===== src/rtl/bru_pipeline.sv =====
// bru_pipeline
// Branch Resolution Unit execution pipeline, downstream of the BRU issue queue.
// Two stages: OC (operand collect) and OUT (writeback / branch notification).
//
// Ports:
//   CLK, nRST                      clock, asynchronous active-low reset
//   issue_*                        one issued BRU op per cycle (op, PC, imm,
//                                  speculated next PC, operand source flags,
//                                  destination PR, ROB tag)
//   pipeline_ready                 OC can take an op this cycle (combinational)
//   A/B_reg_read_ack/_data         PRF read responses, any OC cycle
//   WB_bus_data_by_bank            forward data, sampled in the first OC cycle
//   WB_valid/ready/data/PR/ROB     register writeback, valid/ready handshake
//   branch_notif_*                 one-cycle resolution pulse with next PC and
//                                  mispredict flag
//
// Handshake: WB_valid is raised with stable WB_data/WB_PR/WB_ROB_index and
// held until the cycle WB_ready is also high; that cycle completes the
// transfer and OUT may reload in the same cycle.
module bru_pipeline #(
    parameter int LOG_PR_COUNT       = 7,
    parameter int LOG_ROB_ENTRIES    = 7,
    parameter int PRF_BANK_COUNT     = 4,
    parameter int LOG_PRF_BANK_COUNT = 2
) (
    input  logic                                 CLK,
    input  logic                                 nRST,
    input  logic                                 issue_valid,
    input  logic [3:0]                           issue_op,
    input  logic [31:0]                          issue_PC,
    input  logic [31:0]                          issue_speculated_next_PC,
    input  logic [31:0]                          issue_imm,
    input  logic                                 issue_A_unneeded,
    input  logic                                 issue_A_forward,
    input  logic [LOG_PRF_BANK_COUNT-1:0]        issue_A_bank,
    input  logic                                 issue_B_unneeded,
    input  logic                                 issue_B_forward,
    input  logic [LOG_PRF_BANK_COUNT-1:0]        issue_B_bank,
    input  logic [LOG_PR_COUNT-1:0]              issue_dest_PR,
    input  logic [LOG_ROB_ENTRIES-1:0]           issue_ROB_index,
    output logic                                 pipeline_ready,
    input  logic                                 A_reg_read_ack,
    input  logic [31:0]                          A_reg_read_data,
    input  logic                                 B_reg_read_ack,
    input  logic [31:0]                          B_reg_read_data,
    input  logic [PRF_BANK_COUNT-1:0][31:0]      WB_bus_data_by_bank,
    output logic                                 WB_valid,
    input  logic                                 WB_ready,
    output logic [31:0]                          WB_data,
    output logic [LOG_PR_COUNT-1:0]              WB_PR,
    output logic [LOG_ROB_ENTRIES-1:0]           WB_ROB_index,
    output logic                                 branch_notif_valid,
    output logic [LOG_ROB_ENTRIES-1:0]           branch_notif_ROB_index,
    output logic                                 branch_notif_mispredict,
    output logic [31:0]                          branch_notif_next_PC
);

    // OC stage
    logic                          oc_valid_q, oc_first_q;
    logic [3:0]                    oc_op_q;
    logic [31:0]                   oc_pc_q, oc_spec_q, oc_imm_q;
    logic [LOG_PR_COUNT-1:0]       oc_pr_q;
    logic [LOG_ROB_ENTRIES-1:0]    oc_rob_q;
    logic                          oc_a_fwd_q, oc_b_fwd_q;
    logic [LOG_PRF_BANK_COUNT-1:0] oc_a_bank_q, oc_b_bank_q;
    logic                          a_done_q, b_done_q, a_done_d, b_done_d;
    logic [31:0]                   a_data_q, b_data_q, a_data_d, b_data_d;

    // OUT stage
    logic                          out_valid_q;
    logic [31:0]                   out_data_q;
    logic [LOG_PR_COUNT-1:0]       out_pr_q;
    logic [LOG_ROB_ENTRIES-1:0]    out_rob_q;
    logic                          notif_valid_q, notif_misp_q;
    logic [LOG_ROB_ENTRIES-1:0]    notif_rob_q;
    logic [31:0]                   notif_npc_q;

    logic a_fwd_now, b_fwd_now, a_ack_ok, b_ack_ok;
    logic oc_advance, oc_load;

    // Forward data only exists in the first OC cycle. PRF acks count only for
    // operands that are actually waiting on the PRF, so stray acks for
    // unneeded/forwarded operands (including one coinciding with the forward
    // capture) are ignored.
    assign a_fwd_now = oc_first_q & oc_a_fwd_q & ~a_done_q;
    assign b_fwd_now = oc_first_q & oc_b_fwd_q & ~b_done_q;
    assign a_ack_ok  = A_reg_read_ack & ~oc_a_fwd_q & ~a_done_q;
    assign b_ack_ok  = B_reg_read_ack & ~oc_b_fwd_q & ~b_done_q;

    assign a_done_d = a_done_q | a_fwd_now | a_ack_ok;
    assign b_done_d = b_done_q | b_fwd_now | b_ack_ok;
    assign a_data_d = a_fwd_now ? WB_bus_data_by_bank[oc_a_bank_q]
                    : a_ack_ok  ? A_reg_read_data : a_data_q;
    assign b_data_d = b_fwd_now ? WB_bus_data_by_bank[oc_b_bank_q]
                    : b_ack_ok  ? B_reg_read_data : b_data_q;

    // OUT only blocks when it holds a write that has not been accepted;
    // non-writing ops leave OUT immediately.
    assign oc_advance     = oc_valid_q & a_done_d & b_done_d & (~out_valid_q | WB_ready);
    assign pipeline_ready = ~oc_valid_q | oc_advance;
    assign oc_load        = issue_valid & pipeline_ready;

    // Result computation on the operands as seen this cycle
    logic        res_writes, res_notif, taken;
    logic [31:0] res_data, res_npc, pc_plus4, pc_plus2, pc_imm, a_imm;

    always_comb begin
        pc_plus4   = oc_pc_q + 32'd4;
        pc_plus2   = oc_pc_q + 32'd2;
        pc_imm     = oc_pc_q + oc_imm_q;
        a_imm      = (a_data_d + oc_imm_q) & 32'hFFFF_FFFE;
        res_writes = 1'b0;
        res_notif  = 1'b1;
        res_data   = 32'd0;
        res_npc    = pc_plus4;
        taken      = 1'b0;
        case (oc_op_q)
            4'h0: begin res_writes = 1'b1; res_data = pc_plus4; res_npc = a_imm;  end
            4'h1: begin res_writes = 1'b1; res_data = pc_plus2; res_npc = a_imm;  end
            4'h2: begin res_writes = 1'b1; res_data = pc_plus4; res_npc = pc_imm; end
            4'h3: begin res_writes = 1'b1; res_data = pc_plus2; res_npc = pc_imm; end
            4'h4: res_npc = pc_imm;
            4'h5: res_npc = a_imm;
            4'h6: begin res_writes = 1'b1; res_notif = 1'b0; res_data = oc_imm_q; end
            4'h7: begin res_writes = 1'b1; res_notif = 1'b0; res_data = pc_imm;   end
            default: begin
                case (oc_op_q)
                    4'h8:    taken = (a_data_d == b_data_d);
                    4'h9:    taken = (a_data_d != b_data_d);
                    4'hA:    taken = (a_data_d == 32'd0);
                    4'hB:    taken = (a_data_d != 32'd0);
                    4'hC:    taken = ($signed(a_data_d) <  $signed(b_data_d));
                    4'hD:    taken = ($signed(a_data_d) >= $signed(b_data_d));
                    4'hE:    taken = (a_data_d <  b_data_d);
                    default: taken = (a_data_d >= b_data_d);
                endcase
                // Compressed branches fall through by 2
                if (taken)
                    res_npc = pc_imm;
                else if (oc_op_q == 4'hA || oc_op_q == 4'hB)
                    res_npc = pc_plus2;
                else
                    res_npc = pc_plus4;
            end
        endcase
    end

    always_ff @(posedge CLK or negedge nRST) begin
        if (!nRST) begin
            oc_valid_q  <= 1'b0;
            oc_first_q  <= 1'b0;
            oc_op_q     <= '0;
            oc_pc_q     <= '0;
            oc_spec_q   <= '0;
            oc_imm_q    <= '0;
            oc_pr_q     <= '0;
            oc_rob_q    <= '0;
            oc_a_fwd_q  <= 1'b0;
            oc_b_fwd_q  <= 1'b0;
            oc_a_bank_q <= '0;
            oc_b_bank_q <= '0;
            a_done_q    <= 1'b0;
            b_done_q    <= 1'b0;
            a_data_q    <= '0;
            b_data_q    <= '0;
        end else if (oc_load) begin
            oc_valid_q  <= 1'b1;
            oc_first_q  <= 1'b1;
            oc_op_q     <= issue_op;
            oc_pc_q     <= issue_PC;
            oc_spec_q   <= issue_speculated_next_PC;
            oc_imm_q    <= issue_imm;
            oc_pr_q     <= issue_dest_PR;
            oc_rob_q    <= issue_ROB_index;
            oc_a_fwd_q  <= issue_A_forward & ~issue_A_unneeded;
            oc_b_fwd_q  <= issue_B_forward & ~issue_B_unneeded;
            oc_a_bank_q <= issue_A_bank;
            oc_b_bank_q <= issue_B_bank;
            a_done_q    <= issue_A_unneeded;
            b_done_q    <= issue_B_unneeded;
            a_data_q    <= '0;
            b_data_q    <= '0;
        end else begin
            if (oc_advance)
                oc_valid_q <= 1'b0;
            oc_first_q <= 1'b0;
            a_done_q   <= a_done_d;
            b_done_q   <= b_done_d;
            a_data_q   <= a_data_d;
            b_data_q   <= b_data_d;
        end
    end

    always_ff @(posedge CLK or negedge nRST) begin
        if (!nRST) begin
            out_valid_q   <= 1'b0;
            out_data_q    <= '0;
            out_pr_q      <= '0;
            out_rob_q     <= '0;
            notif_valid_q <= 1'b0;
            notif_misp_q  <= 1'b0;
            notif_rob_q   <= '0;
            notif_npc_q   <= '0;
        end else if (oc_advance) begin
            out_valid_q   <= res_writes;
            out_data_q    <= res_data;
            out_pr_q      <= oc_pr_q;
            out_rob_q     <= oc_rob_q;
            notif_valid_q <= res_notif;
            notif_misp_q  <= (res_npc != oc_spec_q);
            notif_rob_q   <= oc_rob_q;
            notif_npc_q   <= res_npc;
        end else begin
            if (WB_ready)
                out_valid_q <= 1'b0;
            notif_valid_q <= 1'b0;
        end
    end

    assign WB_valid                = out_valid_q;
    assign WB_data                 = out_data_q;
    assign WB_PR                   = out_pr_q;
    assign WB_ROB_index            = out_rob_q;
    assign branch_notif_valid      = notif_valid_q;
    assign branch_notif_ROB_index  = notif_rob_q;
    assign branch_notif_mispredict = notif_misp_q;
    assign branch_notif_next_PC    = notif_npc_q;

endmodule


===== config.mk =====
export PLATFORM = ihp-sg13g2
export DESIGN_NAME = bru_pipeline
export DESIGN_NICKNAME = d
export VERILOG_FILES = /design/src/rtl/bru_pipeline.sv
export SDC_FILE = /design/constraint.sdc
export NUM_CORES = 1
export LEC_CHECK = 0
export CAP_MARGIN = 20
export CORE_MARGIN = 22
export CORE_UTILIZATION = 25
export DETAILED_ROUTE_END_ITERATION = 10
export DONT_BUFFER_PORTS = 1
export SYNTH_ARGS = -nofsm -noshare
export SYNTH_HDL_FRONTEND = slang
export SYNTH_SLANG_ARGS = --single-unit

===== constraint.sdc =====
create_clock -name CLK -period 3.37 [get_ports CLK]
set_input_delay 0.337 -clock CLK [delete_from_list [all_inputs] [get_ports CLK]]
set_output_delay 0.337 -clock CLK [all_outputs]
set_load 0.02 [all_outputs]

-- Yosys cells after proc, flatten, opt, wreduce, memory -nomap -nowiden
Index checks and enable logic that the tools add are counted.
- flip-flop bits (word level): 269
- bits of input ports: 320
- output and inout port bits: 89
- word-level logic and storage cells: 117
- add/sub/neg operators: 4
- $lt $le $gt $ge: 6
- eq/ne operators: 17
- muxes and demuxes: 26
- bitwise operators: 28
- reduce and logical (&&, ||, !) cells: 13
- operator list (operator ; count):
    2-to-1 mux 32 bit ; 10
    binary-select mux 32 bit (select 2 bit) ; 2
    one-hot mux 32 bit (4 select lines) ; 1
    one-hot mux 32 bit (3 select lines) ; 1
    adder 32 bit ; 2
    >= comparator 32 bit ; 2
    < comparator 32 bit ; 2
    inequality test 32 bit ; 2
    adder 32 x 2 -> 32 bit, second input constant ; 1
    adder 32 x 3 -> 32 bit, second input constant ; 1
    == test 32 bit ; 1
    zero test 32 bit ; 1
    nonzero test 32 bit ; 1
    == test 4 bit, second input constant ; 7
    == test 4 x 3 -> 1 bit, second input constant ; 4
    bitwise AND 1 bit ; 14
    2-to-1 mux 1 bit ; 11
    == test 4 x 2 -> 1 bit, second input constant ; 2
    inverter 1 bit ; 8
    OR reduction 8 bit ; 1
    one-hot mux 1 bit (7 select lines) ; 1
    < comparator 2 x 3 -> 1 bit, second input constant ; 2
    OR 1 bit ; 6
    OR reduction 2 bit ; 3
    6 further kinds ; 8

-- Logic depth before layout (Yosys ltp)
Gate-level depths: netlist of the first run.
- depth after elaboration: 11
- gate-level depth with buffers: 30
- depth with buffers taken out: 19

-- Worst setup path before layout of the first run
Ideal clock, no wire load.
- path kind: input to register
- from: input port A_reg_read_ack
- to: register notif_misp_q, in the netlist branch_notif_mispredict
- setup time: 0.127 ns
- arrival: 3.438 ns
- required time: 3.243 ns
- slack: -0.194 ns
- stages on the path: 29
- path buffers: 10
- cells stage by stage: buf_8 nor2b_1 buf_8 buf_16 buf_8 buf_4 a21o_1 nor4_1 buf_4 xnor2_1 and4_1 nand3_1 buf_2 or4_1 a22oi_1 a22oi_1 buf_4 a221oi_1 nand2_2 buf_8 buf_16 a221oi_1 and2_2 xor2_1 nand4_1 nor4_2 nand4_1 nor4_2 a21oi_1
- cells in the longest elaborated chain, start to end: 10
- elaborated cells on any way between the ends: 22
- those cells by class: add/sub (1); order compare (4); eq/ne (3); mux (6); bitwise (6); reduce/logical (2)
- ends and longest elaborated chain (what ; RTL line ; text):
    from (decl) ; 42 ; input logic A_reg_read_ack,
    bitwise AND 1 bit (*) (2 in series) ; 87 ; assign a_ack_ok = A_reg_read_ack & ~oc_a_fwd_q & ~a_done_q;
    2-to-1 mux 32 bit ; 93 ; : a_ack_ok ? A_reg_read_data : a_data_q;
    2-to-1 mux 32 bit ; 92 ; assign a_data_d = a_fwd_now ? WB_bus_data_by_bank[oc_a_bank_q]
    >= comparator 32 bit (tied with other cells) ; 135 ; default: taken = (a_data_d >= b_data_d);
    one-hot mux 1 bit (7 select lines) ; 127 ; case (oc_op_q)
    2-to-1 mux 1 bit ; 117 ; case (oc_op_q)
    2-to-1 mux 32 bit ; 138 ; if (taken)
    one-hot mux 32 bit (3 select lines) ; 117 ;
    inequality test 32 bit ; 210 ; notif_misp_q <= (res_npc != oc_spec_q);
    to (signal assigned) ; 210 ;
    to (decl) ; 74 ; logic notif_valid_q, notif_misp_q;
Mark *: on every way between the ends. The rest lies on a longest branch, timed or not. The select of a mux whose other input is x is not followed.
A chain may end at the register's enable or synchronous reset.

-- Final worst setup path of the first run
- from: register oc_a_fwd_q
- to: register notif_misp_q, in the netlist branch_notif_mispredict
- cells in the longest elaborated chain, start to end: 11
- elaborated cells on any way between the ends: 26
- those cells by class: add/sub (1); order compare (4); eq/ne (3); mux (6); bitwise (10); reduce/logical (2)
- ends and longest elaborated chain (what ; RTL line ; text):
    from (decl) ; 64 ; logic oc_a_fwd_q, oc_b_fwd_q;
    from (signal assigned) ; 175 ; oc_a_fwd_q <= issue_A_forward & ~issue_A_unneeded;
    inverter 1 bit ; 87 ;
    bitwise AND 1 bit (2 in series) ; 87 ;
    2-to-1 mux 32 bit ; 93 ;
    2-to-1 mux 32 bit ; 92 ;
    >= comparator 32 bit (tied with other cells) ; 135 ;
    one-hot mux 1 bit (7 select lines) ; 127 ;
    2-to-1 mux 1 bit ; 117 ;
    2-to-1 mux 32 bit ; 138 ;
    one-hot mux 32 bit (3 select lines) ; 117 ;
    inequality test 32 bit ; 210 ;
Parallel ways exist; a longest one is shown, timed or not. The select of a mux whose other input is x is not followed.

==> Flow_metrics.wiki, run 1 <==
{| class="wikitable"
! Metric !! Value
|-
| Hold-critical path depth || 2
|-
| Total Negative Setup Slacks || -2.29 ns
|-
| Detailed Route Iter0 Violations || 2102
|-
| DIE AREA || 213000 sq um
|-
| Worst Tran Pin Value || roughly 0.52 ns
|-
| Worst min-delay path startpoint || issue_A_bank[0]
|-
| Setup violations, final || 16
|-
| Portion of the post-synthesis area used by sequential elements || 30.3%
|-
| Root buffer cell || buf_16
|-
| Clock tree from TritonCTS || done
|-
| Unrepaired setup endpoints after global routing || yes
|-
| Max frequency || about 250 MHz
|-
| Crit share post-route || 116%
|-
| Gate count of the mapped netlist || around 3000
|-
| Total track usage || 8.87%
|-
| Initial core utilization || 25.1%
|-
| Well-Tap Cells || 0
|-
| Outcome || complete, but fails checks
|-
| Post-route DRC violation count || 0
|-
| Global-route wire length before repair || 208000 um
|-
| Remaining max-slew budget at the tightest pin || between 70% and 80%
|-
| Maximum number of pins on one net before global-route repair || 270
|-
| Post-detail-place hpwl || 128000 um
|-
| Number of hold violations in the final report || 0
|-
| Multi-input combinational cell area || between 20000 and 30000 sq um
|-
| Pins over their slew limit || 0
|-
| Required @ worst endpoint || 3.52 ns
|-
| Number of max-fanout violations in the final report || 0
|-
| Detail Route Antenna Nets || 0
|-
| Signed area change from the synthesized netlist to the final layout || 13.8%
|-
| Initial antenna violation count || 0
|-
| Clock tree skew after final layout || 0.0180 ns
|-
| Nets in the synthesized netlist || 3357
|-
| Most common cell on crit path || buf_1
|-
| Worst R2R Path Depth || 28
|-
| Standard-cell rows || 110
|-
| Via count of the first global-routing pass || 24171
|-
| Final GP Congestion || 0.602
|-
| Vias per cell || 6.95
|-
| Reg-to-Reg End || branch_notif_mispredict$_DFFE_PN0P_
|-
| Number of vias after detailed routing || 24786
|-
| Core region area || 173000 sq um
|-
| Worst Setup Start Kind || flop
|-
| Most used flip-flop cell after synthesis || dfrbpq_1
|-
| Path category of the worst min-delay check || in -> reg
|-
| Count of buffers from port buffering || 0
|-
| Count of boundary I/O pins || 409
|-
| Total congestion overflow after global routing || 0
|-
| Min-Delay Endpoint || oc_a_bank_q[0]$_DFFE_PN0P_
|-
| Hold_ws || ~0.15 ns
|-
| Flip-flop and latch area || 13200 sq um
|-
| Combined area of all synthesized cells || 43600 sq um
|-
| Later-pin clock latency in the skew report || approximately 0.29 ns
|-
| Antenna diode instance count || 0
|-
| Maximum count of clock buffers along a single path || 3
|-
| Number of hold buffers added after CTS || 0
|-
| Max-cap viol count || 0
|-
| Highest cell delay on the worst timing path || 0.29 ns
|-
| Clock input transition at the sequential cells of the worst setup and hold paths || about 0.03 ns
|-
| Number of filler instances in the final layout || 11744
|-
| Final WL || 151000 um
|-
| Reg-to-reg critical path startpoint || oc_a_fwd_q$_DFFE_PN0P_
|-
| Unique masters post-synth || 38
|-
| Timing startpoint of the critical path || oc_a_fwd_q$_DFFE_PN0P_
|-
| Violations in the final reports || setup timing
|-
| Avg Cell Area, Syn || 14.3 sq um
|-
| #FFs+latches synth || 269
|-
| CTS buffer count || 43
|-
| WL per Instance || 42.2 um
|-
| Net total in the final layout || 3881
|-
| Clock Sink Count || 269
|-
| Metal4 Wirelength || 9710 um
|-
| Length of the first detailed-routing pass in iterations || 6
|-
| Total length of routed Metal3 wires || 74000 um
|-
| Period minus WS final || 3.92 ns
|-
| Crit-path max FO || 8
|-
| Register-to-register setup slack || -0.55 ns
|-
| Endpoint class of the critical path || flop
|-
| Number of warnings issued by yosys || 1
|-
| Count of H-tree levels built during CTS || 3
|-
| Worst-path cell with the longest stage delay || nor4_2
|-
| Chip height || 461 um
|-
| Die boundary width || 461 um
|-
| Critical path class || reg -> reg
|-
| Sum of routed wire segments on Metal2 || between 60000 and 70000 um
|-
| Data arrival, critical path || 4.08 ns
|-
| Worst setup slack after layout || -0.553 ns
|-
| Fraction of layout instances using a drive strength above 1 || under 10%
|}
flip-flops by register name (all words and copies together), names as in the netlist, 2 cells and up:
| signal | count |
|---|---|
| WB_data | 32 |
| a_data_q | 32 |
| b_data_q | 32 |
| branch_notif_next_PC | 32 |
| oc_imm_q | 32 |
| oc_pc_q | 32 |
| oc_spec_q | 32 |
| WB_PR | 7 |
| branch_notif_ROB_index | 7 |
| oc_pr_q | 7 |
| oc_rob_q | 7 |
| oc_op_q | 4 |
| oc_a_bank_q | 2 |
| oc_b_bank_q | 2 |
worst max path at each step:
stage                                               end
global route        branch_notif_mispredict$_DFFE_PN0P_
detailed placement  branch_notif_mispredict$_DFFE_PN0P_
CTS                 branch_notif_mispredict$_DFFE_PN0P_
floorplan           branch_notif_mispredict$_DFFE_PN0P_
finish              branch_notif_mispredict$_DFFE_PN0P_
global placement    branch_notif_mispredict$_DFFE_PN0P_
placed cells by master, fill, tap and decap left out, types with 28 or more instances in the layout:
cell	n
nor4_1	54
nand3_1	92
nand4_1	66
nand2_1	240
buf_16	54
inv_1	102
and4_1	28
buf_8	65
or2_1	36
dfrbpq_1	260
a21o_1	75
a21oi_1	118
or3_1	83
o21ai_1	230
buf_2	106
nand2b_1	45
and2_1	64
buf_4	42
buf_1	649
a221oi_1	58
nor3_1	118
xnor2_1	168
mux2_1	245
xor2_1	52
a22oi_1	109
nor2_1	256
through the flow:
step	instance area [sq um]	std cells	utilization (%)	setup slack, ns
floorplan	43600	3037	-	-0.0929
global placement	46500	3468	26.8	-0.968
detailed placement	46500	3469	26.8	-1.01
CTS	49300	3549	28.4	-0.478
global route	49600	3567	28.6	-0.739
finish	49600	3567	28.6	-0.553
synthesized netlist by cell type (all sizes together), types with 11 or more instances:
cell type,instances,area (sq um)
dfrbpq,269,13200
nand2,244,1770
xor2,52,755
nor2,261,1900
a221oi,58,842
or4,11,160
nand3,92,835
nand2b,45,408
buf,388,4510
a22oi,109,1180
nor2b,18,163
and2,65,591
or3,83,1050
a21oi,121,1100
xnor2,168,2440
nand3b,16,203
and4,29,421
mux2,251,4560
nor3,136,1300
inv,104,572
a21o,76,965
or2,36,327
o21ai,230,2090
nor4,80,1050
and3,25,318
nand4,66,719
kinds of logic (layout without fill, tap and decap cells):
kind of cell	Yosys count	count (layout)	share of synthesized area, %
AO/OA/AOI/OAI	594	594	14.2
XOR/XNOR	220	220	7.33
buffers and inverters	492	1022	11.7
flip-flops	269	269	30.3
multiplexers	255	255	10.8
AND/OR/NAND/NOR	1207	1207	25.8
critical path: cells and delay by family, from the launching register on:
kind	cells	cell delay, ns
flip-flops	1	0.21
AND/OR/NAND/NOR	10	1.60
XOR/XNOR	2	0.26
AO/OA/AOI/OAI	7	0.79
buffers and inverters	9	0.91
layout make-up:
cell class,instances,share of cell area (%)
inverter,104,1.15
clock inverter,2,0.0256
sequential,269,26.6
timing repair buffer,867,16.2
clock buffer,49,4.48
multi-input combinational,2276,51.5
repair_timing:
item,4_1_cts,5_1_grt
setup endpoints to repair,31,33
setup buffers,31,20
pin swaps,57,45
resized for setup,57,27
per-layer routing:
layer | GRT usage (%) | share of wire (%)
Metal5 | 0.0725 | 0.43
Metal2 | 19.4 | 44
Metal3 | 15.8 | 49
Metal4 | 0.591 | 6.4
Power of run 1 is not shown: default switching activity piles up to over one toggle a cycle in this logic, so the estimate is an artifact.
==> run 2: changes to the inputs <==
--- a/config.mk
+++ b/config.mk
@@ -5,6 +5,7 @@
 export SDC_FILE = /design/constraint.sdc
 export NUM_CORES = 1
 export LEC_CHECK = 0
+export ABC_AREA = 1
 export CAP_MARGIN = 20
 export CORE_MARGIN = 22
 export CORE_UTILIZATION = 25
==> run 2 against run 1 <==
Against the previous run: maximum frequency fell by 10%; worst setup slack got worse by 0.43 ns; final cell count rose by 5.4%; the run still ends with setup timing unresolved; flip-flop and latch count did not move; via count fell by 7.7%; hold slack got worse by 0.0080 ns; critical path type unchanged; global-route usage fell by 0.19 points; design area fell by 7.1%; synthesized cell count rose by 0.40%; synthesized area fell by 13%.
==> Flow_metrics.wiki, run 2 <==
{| class="wikitable"
! Metric !! Value
|-
| Outcome || complete, but fails checks
|-
| Violations in the final reports || setup timing
|-
| Number of hold violations in the final report || 0
|-
| Number of warnings issued by yosys || 1
|-
| Cell taking the most area after synthesis || dfrbpq_1
|-
| Final GP Congestion || 0.587
|-
| Most common cell on crit path || nand3_1
|-
| Portion of the post-synthesis area used by sequential elements || between 30% and 40%
|-
| Clock Sink Count || 269
|-
| Final WL || roughly 130000 um
|-
| Fraction of post-synthesis cell area in the top cell type by area || 34.7%
|-
| Setup violations, final || 15
|-
| Crit share post-route || 129%
|-
| Total length of routed Metal3 wires || 61900 um
|-
| Global-route wire length before repair || 182000 um
|-
| Period minus WS final || around 4.4 ns
|-
| Pins over their slew limit || 0
|-
| DIE AREA || 188000 sq um
|-
| Clock tree skew after final layout || 0.0110 ns
|-
| Chip height || around 430 um
|-
| Clock input transition at the sequential cells of the worst setup and hold paths || 0.03 ns
|-
| Number of vias after detailed routing || 22888
|-
| Combinational family with the most area after synthesis || simple AND/OR/NAND/NOR gates
|-
| Metal4 Wirelength || 5830 um
|-
| Maximum number of pins on one net before global-route repair || 270
|-
| Simple-gate portion of the synthesized area || 31.6%
|-
| Nets in the synthesized netlist || 3369
|-
| Final core occ || 30.7%
|-
| Combined area of all synthesized cells || 38000 sq um
|-
| Worst Setup Start Kind || flop
|-
| Post-route DRC violation count || 0
|-
| Worst Tran Pin Value || 0.521 ns
|-
| Endpoint class of the critical path || flop
|-
| Max-cap viol count || 0
|-
| Avg Cell Area, Syn || 12.5 sq um
|-
| Data arrival, critical path || 4.52 ns
|-
| CTS buffer count || 43
|-
| Detail Route Antenna Nets || 0
|-
| Post-detail-place hpwl || 108000 um
|-
| Share of the synthesized netlist area taken by xor and xnor gates || 2.68%
|-
| Share of the synthesized area in compound gates (AO/OA/AOI/OAI) || 16.3%
|-
| Unrepaired setup endpoints after global routing || yes
|-
| Multiplexer share of the synthesized area || 2.59%
|-
| Path category of the worst min-delay check || in -> reg
|-
| Biggest area contributors in the synthesized netlist || dfrbpq_1, nand2_1, a21oi_1, nor2_1, o21ai_1
|-
| Number of hold buffers added after CTS || 0
|-
| Core region area || 150000 sq um
|-
| Via count of the first global-routing pass || about 23000
|-
| Max frequency || 229 MHz
|-
| Well-Tap Cells || 0
|-
| Unique masters post-synth || 39
|-
| Maximum count of clock buffers along a single path || 3
|-
| Vias per cell || 6.09
|-
| Number of max-fanout violations in the final report || 0
|-
| Most common cell in the synthesized netlist || nand2_1
|-
| Hold_ws || about 0.14 ns
|-
| WL per Instance || 34.7 um
|-
| Total track usage || 8.68%
|-
| Commonest non-fill, non-tap cells in the layout || buf_1, nand2_1, nor2_1
|-
| Worst slack at placement || -1.26 ns
|-
| Max Used Layer || Metal5
|-
| Initial core utilization || approximately 25%
|-
| Fraction of layout instances using a drive strength above 1 || 13.2%
|-
| Count of H-tree levels built during CTS || 3
|-
| Standard-cell rows || 102
|-
| Remaining max-slew budget at the tightest pin || slightly below 80%
|-
| Most common library cell in the layout ignoring fill and taps || buf_1
|-
| Net total in the final layout || 4072
|-
| Count of buffers from port buffering || 0
|-
| Gate count of the mapped netlist || 3049
|-
| Length of the first detailed-routing pass in iterations || 5
|-
| Worst-path cell with the longest stage delay || o21ai_1
|-
| Signed area change from the synthesized netlist to the final layout || 21.3%
|-
| Highest cell delay on the worst timing path || 0.22 ns
|-
| Top cells by instance count after synthesis || nand2_1, nor2_1, a21oi_1
|-
| Root buffer cell || buf_16
|-
| Clock tree from TritonCTS || done
|-
| Initial antenna violation count || 1
|-
| Detailed Route Iter0 Violations || 1565
|-
| Die boundary width || 434 um
|-
| Number of instances in the placed design || 3558
|-
| Required @ worst endpoint || 3.54 ns
|-
| Worst setup slack after layout || -0.987 ns
|-
| Count of boundary I/O pins || 409
|-
| Most used flip-flop cell after synthesis || dfrbpq_1
|-
| Crit-path max FO || 8
|-
| Critical path class || reg -> reg
|-
| Total congestion overflow after global routing || 0
|-
| Final Instance Count excl. Fillers || 3759
|-
| Sum of routed wire segments on Metal2 || 62100 um
|-
| #FFs+latches synth || around 270
|-
| Later-pin clock latency in the skew report || between 0.2 and 0.3 ns
|-
| Number of filler instances in the final layout || between 10000 and 15000
|}
## run 2: cell count changes in the layout (fill, tap and decap cells not counted), moves of 83 or more
cell,delta
a21oi_1,+187
inv_1,+197
mux2_1,-193
nand2_1,+219
nand2_2,+132
nand3_1,+113
nor2_1,+105
nor3_1,-92
or3_1,-83
xnor2_1,-114
## run 2: path summary, 6_finish.rpt
| kind | start | endpoint | slack (ns) | cells past startpoint |
|---|---|---|---|---|
| setup / recovery | oc_a_bank_q[0]$_DFFE_PN0P_ | branch_notif_mispredict$_DFFE_PN0P_ | -0.99 | 40 |
| hold / removal | WB_ready | WB_valid$_DFFE_PN0P_ | 0.14 | 1 |
| setup reg to reg | oc_a_bank_q[0]$_DFFE_PN0P_ | branch_notif_mispredict$_DFFE_PN0P_ | -0.99 | 40 |
| hold reg to reg | oc_rob_q[4]$_DFFE_PN0P_ | oc_rob_q[4]$_DFFE_PN0P_ | 0.29 | 2 |
| max in group asynchronous | nRST | a_data_q[13]$_DFF_PN0_ | 2.78 | 0 |
| min in group asynchronous | nRST | branch_notif_next_PC[29]$_DFFE_PN0P_ | 0.25 | 0 |
## run 2: what timing repair did
action / in CTS / in global routing
resized for setup: 95 / 110
pin swaps: 60 / 86
setup endpoints to repair: 15 / 26
setup buffers: 128 / 61
## run 2: area by class of cell
class / count / area [sq um] / area share, %
clock inverter: 2 / 12.7 / 0.0276
multi-input combinational: 2229 / 20600 / 44.8
inverter: 346 / 2030 / 4.41
timing repair buffer: 863 / 7970 / 17.3
sequential: 269 / 13200 / 28.6
clock buffer: 49 / 2220 / 4.83
antenna: 1 / 5.44 / 0.0118
## run 2: metrics by stage
step           area (sq um)  setup TNS, ns
5_1_grt               46100         -11.53
6_report              46100          -6.79
3_3_place_gp          41800          -4.10
2_1_floorplan         38000         -0.201
4_1_cts               45400          -5.25
3_5_place_dp          41800          -5.10
## run 2: cell families after synthesis
| group | after synthesis |
|---|---|
| buffers and inverters | 551 |
| DFF | 269 |
| and+or+nand+nor | 1457 |
| xor gates and xnor gates | 70 |
| muxes | 54 |
| AOI/OAI and AO/OA | 648 |
## run 2: layer usage
layer / up-vias / track usage (%)
Metal5: - / 0.0770
Metal1: 11508 / -
Metal2: 10542 / 19.7
Metal3: 814 / 15.0
Metal4: 24 / 0.354
## run 2: critical path, delay by kind of cell (launching register included)
family	cells	cell delay [ns]
buf+inv	8	0.82
flops	1	0.18
compound gates	4	0.50
simple gates	27	2.64
xor+xnor	1	0.08
Power of run 2 is left out for the same reason.
==> run 3: changes to the inputs <==
--- a/config.mk
+++ b/config.mk
@@ -11,6 +11,7 @@
 export CORE_UTILIZATION = 25
 export DETAILED_ROUTE_END_ITERATION = 10
 export DONT_BUFFER_PORTS = 1
+export SETUP_SLACK_MARGIN = 0.02
 export SYNTH_ARGS = -nofsm -noshare
 export SYNTH_HDL_FRONTEND = slang
 export SYNTH_SLANG_ARGS = --single-unit
==> run 3 against run 2 <==
Against the previous run: the run still ends with setup timing unresolved; global-route usage barely moved; worst setup slack worse by 0.029 ns; non-clock buffer count decreased by 7; final cell count down 0.19%; design area is essentially flat; highest routed layer unchanged.
==> Flow_metrics.wiki, run 3 (synthesized netlist as in run 2, its figures left out) <==
{| class="wikitable"
! Metric !! Value
|-
| Total track usage || 8.65%
|-
| CTS buffer count || 43
|-
| Final core occ || between 30% and 40%
|-
| Count of H-tree levels built during CTS || 3
|-
| Clock Sink Count || about 270
|-
| Length of the first detailed-routing pass in iterations || 5
|-
| Worst slack at placement || -1.26 ns
|-
| Chip height || 434 um
|-
| Data arrival, critical path || 4.55 ns
|-
| Signed area change from the synthesized netlist to the final layout || 21.4%
|-
| Core region area || approximately 150000 sq um
|-
| Via count of the first global-routing pass || 22510
|-
| Endpoint class of the critical path || flop
|-
| Die boundary width || 434 um
|-
| Max frequency || 228 MHz
|-
| Vias per cell || 6.10
|-
| Initial antenna violation count || 1
|-
| Most common library cell in the layout ignoring fill and taps || buf_1
|-
| Critical path class || reg -> reg
|-
| Violations in the final reports || setup timing
|-
| Number of filler instances in the final layout || 10170
|-
| Post-route DRC violation count || 0
|-
| Final WL || 130000 um
|-
| Register-to-register setup slack || -1.02 ns
|-
| Outcome || complete, but fails checks
|-
| Pins over their slew limit || 0
|-
| Maximum count of clock buffers along a single path || 3
|-
| Worst Tran Pin Value || 0.548 ns
|-
| Root buffer cell || buf_16
|-
| Total congestion overflow after global routing || 0
|-
| Remaining max-slew budget at the tightest pin || 78.1%
|-
| Path category of the worst min-delay check || in -> reg
|-
| Number of vias after detailed routing || 22901
|-
| Crit-path max FO || 8
|-
| Maximum number of pins on one net before global-route repair || 270
|-
| Count of buffers from port buffering || 0
|-
| Count of boundary I/O pins || 409
|-
| Global-route wire length before repair || 181000 um
|-
| DIE AREA || 188000 sq um
|-
| Number of hold violations in the final report || 0
|-
| Metal4 Wirelength || 5870 um
|-
| Initial core utilization || 25.3%
|-
| Required @ worst endpoint || 3.54 ns
|-
| Later-pin clock latency in the skew report || 0.28 ns
|-
| Net total in the final layout || 4065
|-
| Most common cell on crit path || nand3_1
|-
| Setup violations, final || 16
|-
| Highest cell delay on the worst timing path || 0.21 ns
|-
| Well-Tap Cells || 0
|-
| Clock input transition at the sequential cells of the worst setup and hold paths || 0.03 ns
|-
| Unrepaired setup endpoints after global routing || yes
|-
| Fraction of layout instances using a drive strength above 1 || 13.5%
|-
| Standard-cell rows || roughly 100
|-
| Final GP Congestion || 0.587
|-
| Total Negative Setup Slacks || -7.09 ns
|-
| Commonest non-fill, non-tap cells in the layout || buf_1, nand2_1, nor2_1
|-
| Number of max-fanout violations in the final report || 0
|-
| Worst setup slack after layout || -1.02 ns
|-
| Post-detail-place hpwl || between 100000 and 150000 um
|-
| Sum of routed wire segments on Metal2 || about 62000 um
|-
| Clock tree from TritonCTS || done
|-
| Worst Setup Start Kind || flop
|-
| Detail Route Antenna Nets || 0
|-
| Period minus WS final || 4.39 ns
|-
| Detailed Route Iter0 Violations || 1583
|-
| Max-cap viol count || 0
|-
| Crit share post-route || 130%
|-
| Clock tree skew after final layout || 0.0131 ns
|-
| Worst-path cell with the longest stage delay || nand3_1
|-
| WL per Instance || 34.7 um
|-
| Total length of routed Metal3 wires || roughly 62000 um
|}
-- run 3: cell types whose count changed in the layout (fill, tap and decap cells not counted), sizes merged --
cell  delta
buf      -7
-- run 3: layout make-up --
class	count	area (sq um)	share of cell area, %
Sequential cell	269	13200	28.6
Inverter	346	2050	4.45
Antenna cell	1	5.44	0.0118
Clock inverter	2	12.7	0.0276
Timing Repair Buffer	856	7970	17.3
Multi-Input combinational cell	2229	20600	44.8
Clock buffer	49	2220	4.82
-- run 3: worst max-delay path, delay by kind of cell, from the launching register on --
kind	cells	cell delay, ns
flops	1	0.19
simple gates	29	2.97
buf+inv	10	0.95
xor+xnor	1	0.07
compound gates	1	0.08
-- run 3: worst paths after layout --
kind                            cells past startpoint                    start                                    to
max in group asynchronous                           0                     nRST                b_data_q[12]$_DFF_PN0_
worst min register to register                      2  oc_rob_q[4]$_DFFE_PN0P_               oc_rob_q[4]$_DFFE_PN0P_
min in group asynchronous                           0                     nRST  branch_notif_next_PC[29]$_DFFE_PN0P_
worst max register to register                     41       a_done_q$_DFF_PN0_   branch_notif_mispredict$_DFFE_PN0P_
worst max-delay path                               41       a_done_q$_DFF_PN0_   branch_notif_mispredict$_DFFE_PN0P_
worst min-delay path                                1                 WB_ready                  WB_valid$_DFFE_PN0P_
-- run 3: per-stage QoR --
step | hold slack [ns] | instances | cell area [sq um]
finish | 0.141 | 3752 | 46100
global route | 0.0910 | 3752 | 46100
CTS | 0.0888 | 3714 | 45300
detailed placement | 0.286 | 3558 | 41800
global placement | 0.280 | 3558 | 41800
floorplan | 0.271 | 3049 | 38000
-- run 3: routing by layer --
layer / part of all wire, % / global-route usage (%) / vias to the layer above
Metal1: - / - / 11488
Metal2: 48 / 19.7 / 10535
Metal3: 47 / 15.0 / 844
Metal4: 4.5 / 0.329 / 34
Metal5: 0.41 / 0.0770 / -
-- run 3: what timing repair did --
action                                  in CTS  in global routing
endpoints found under the setup margin      15                 26
hold buffers                                 0                  0
cloned                                       0                  0
hold endpoints to repair                     0                  0
setup buffers                              110                 67
resized for setup                           92                121
pin swaps                                   58                 78
Power of run 3 is left out for the same reason.
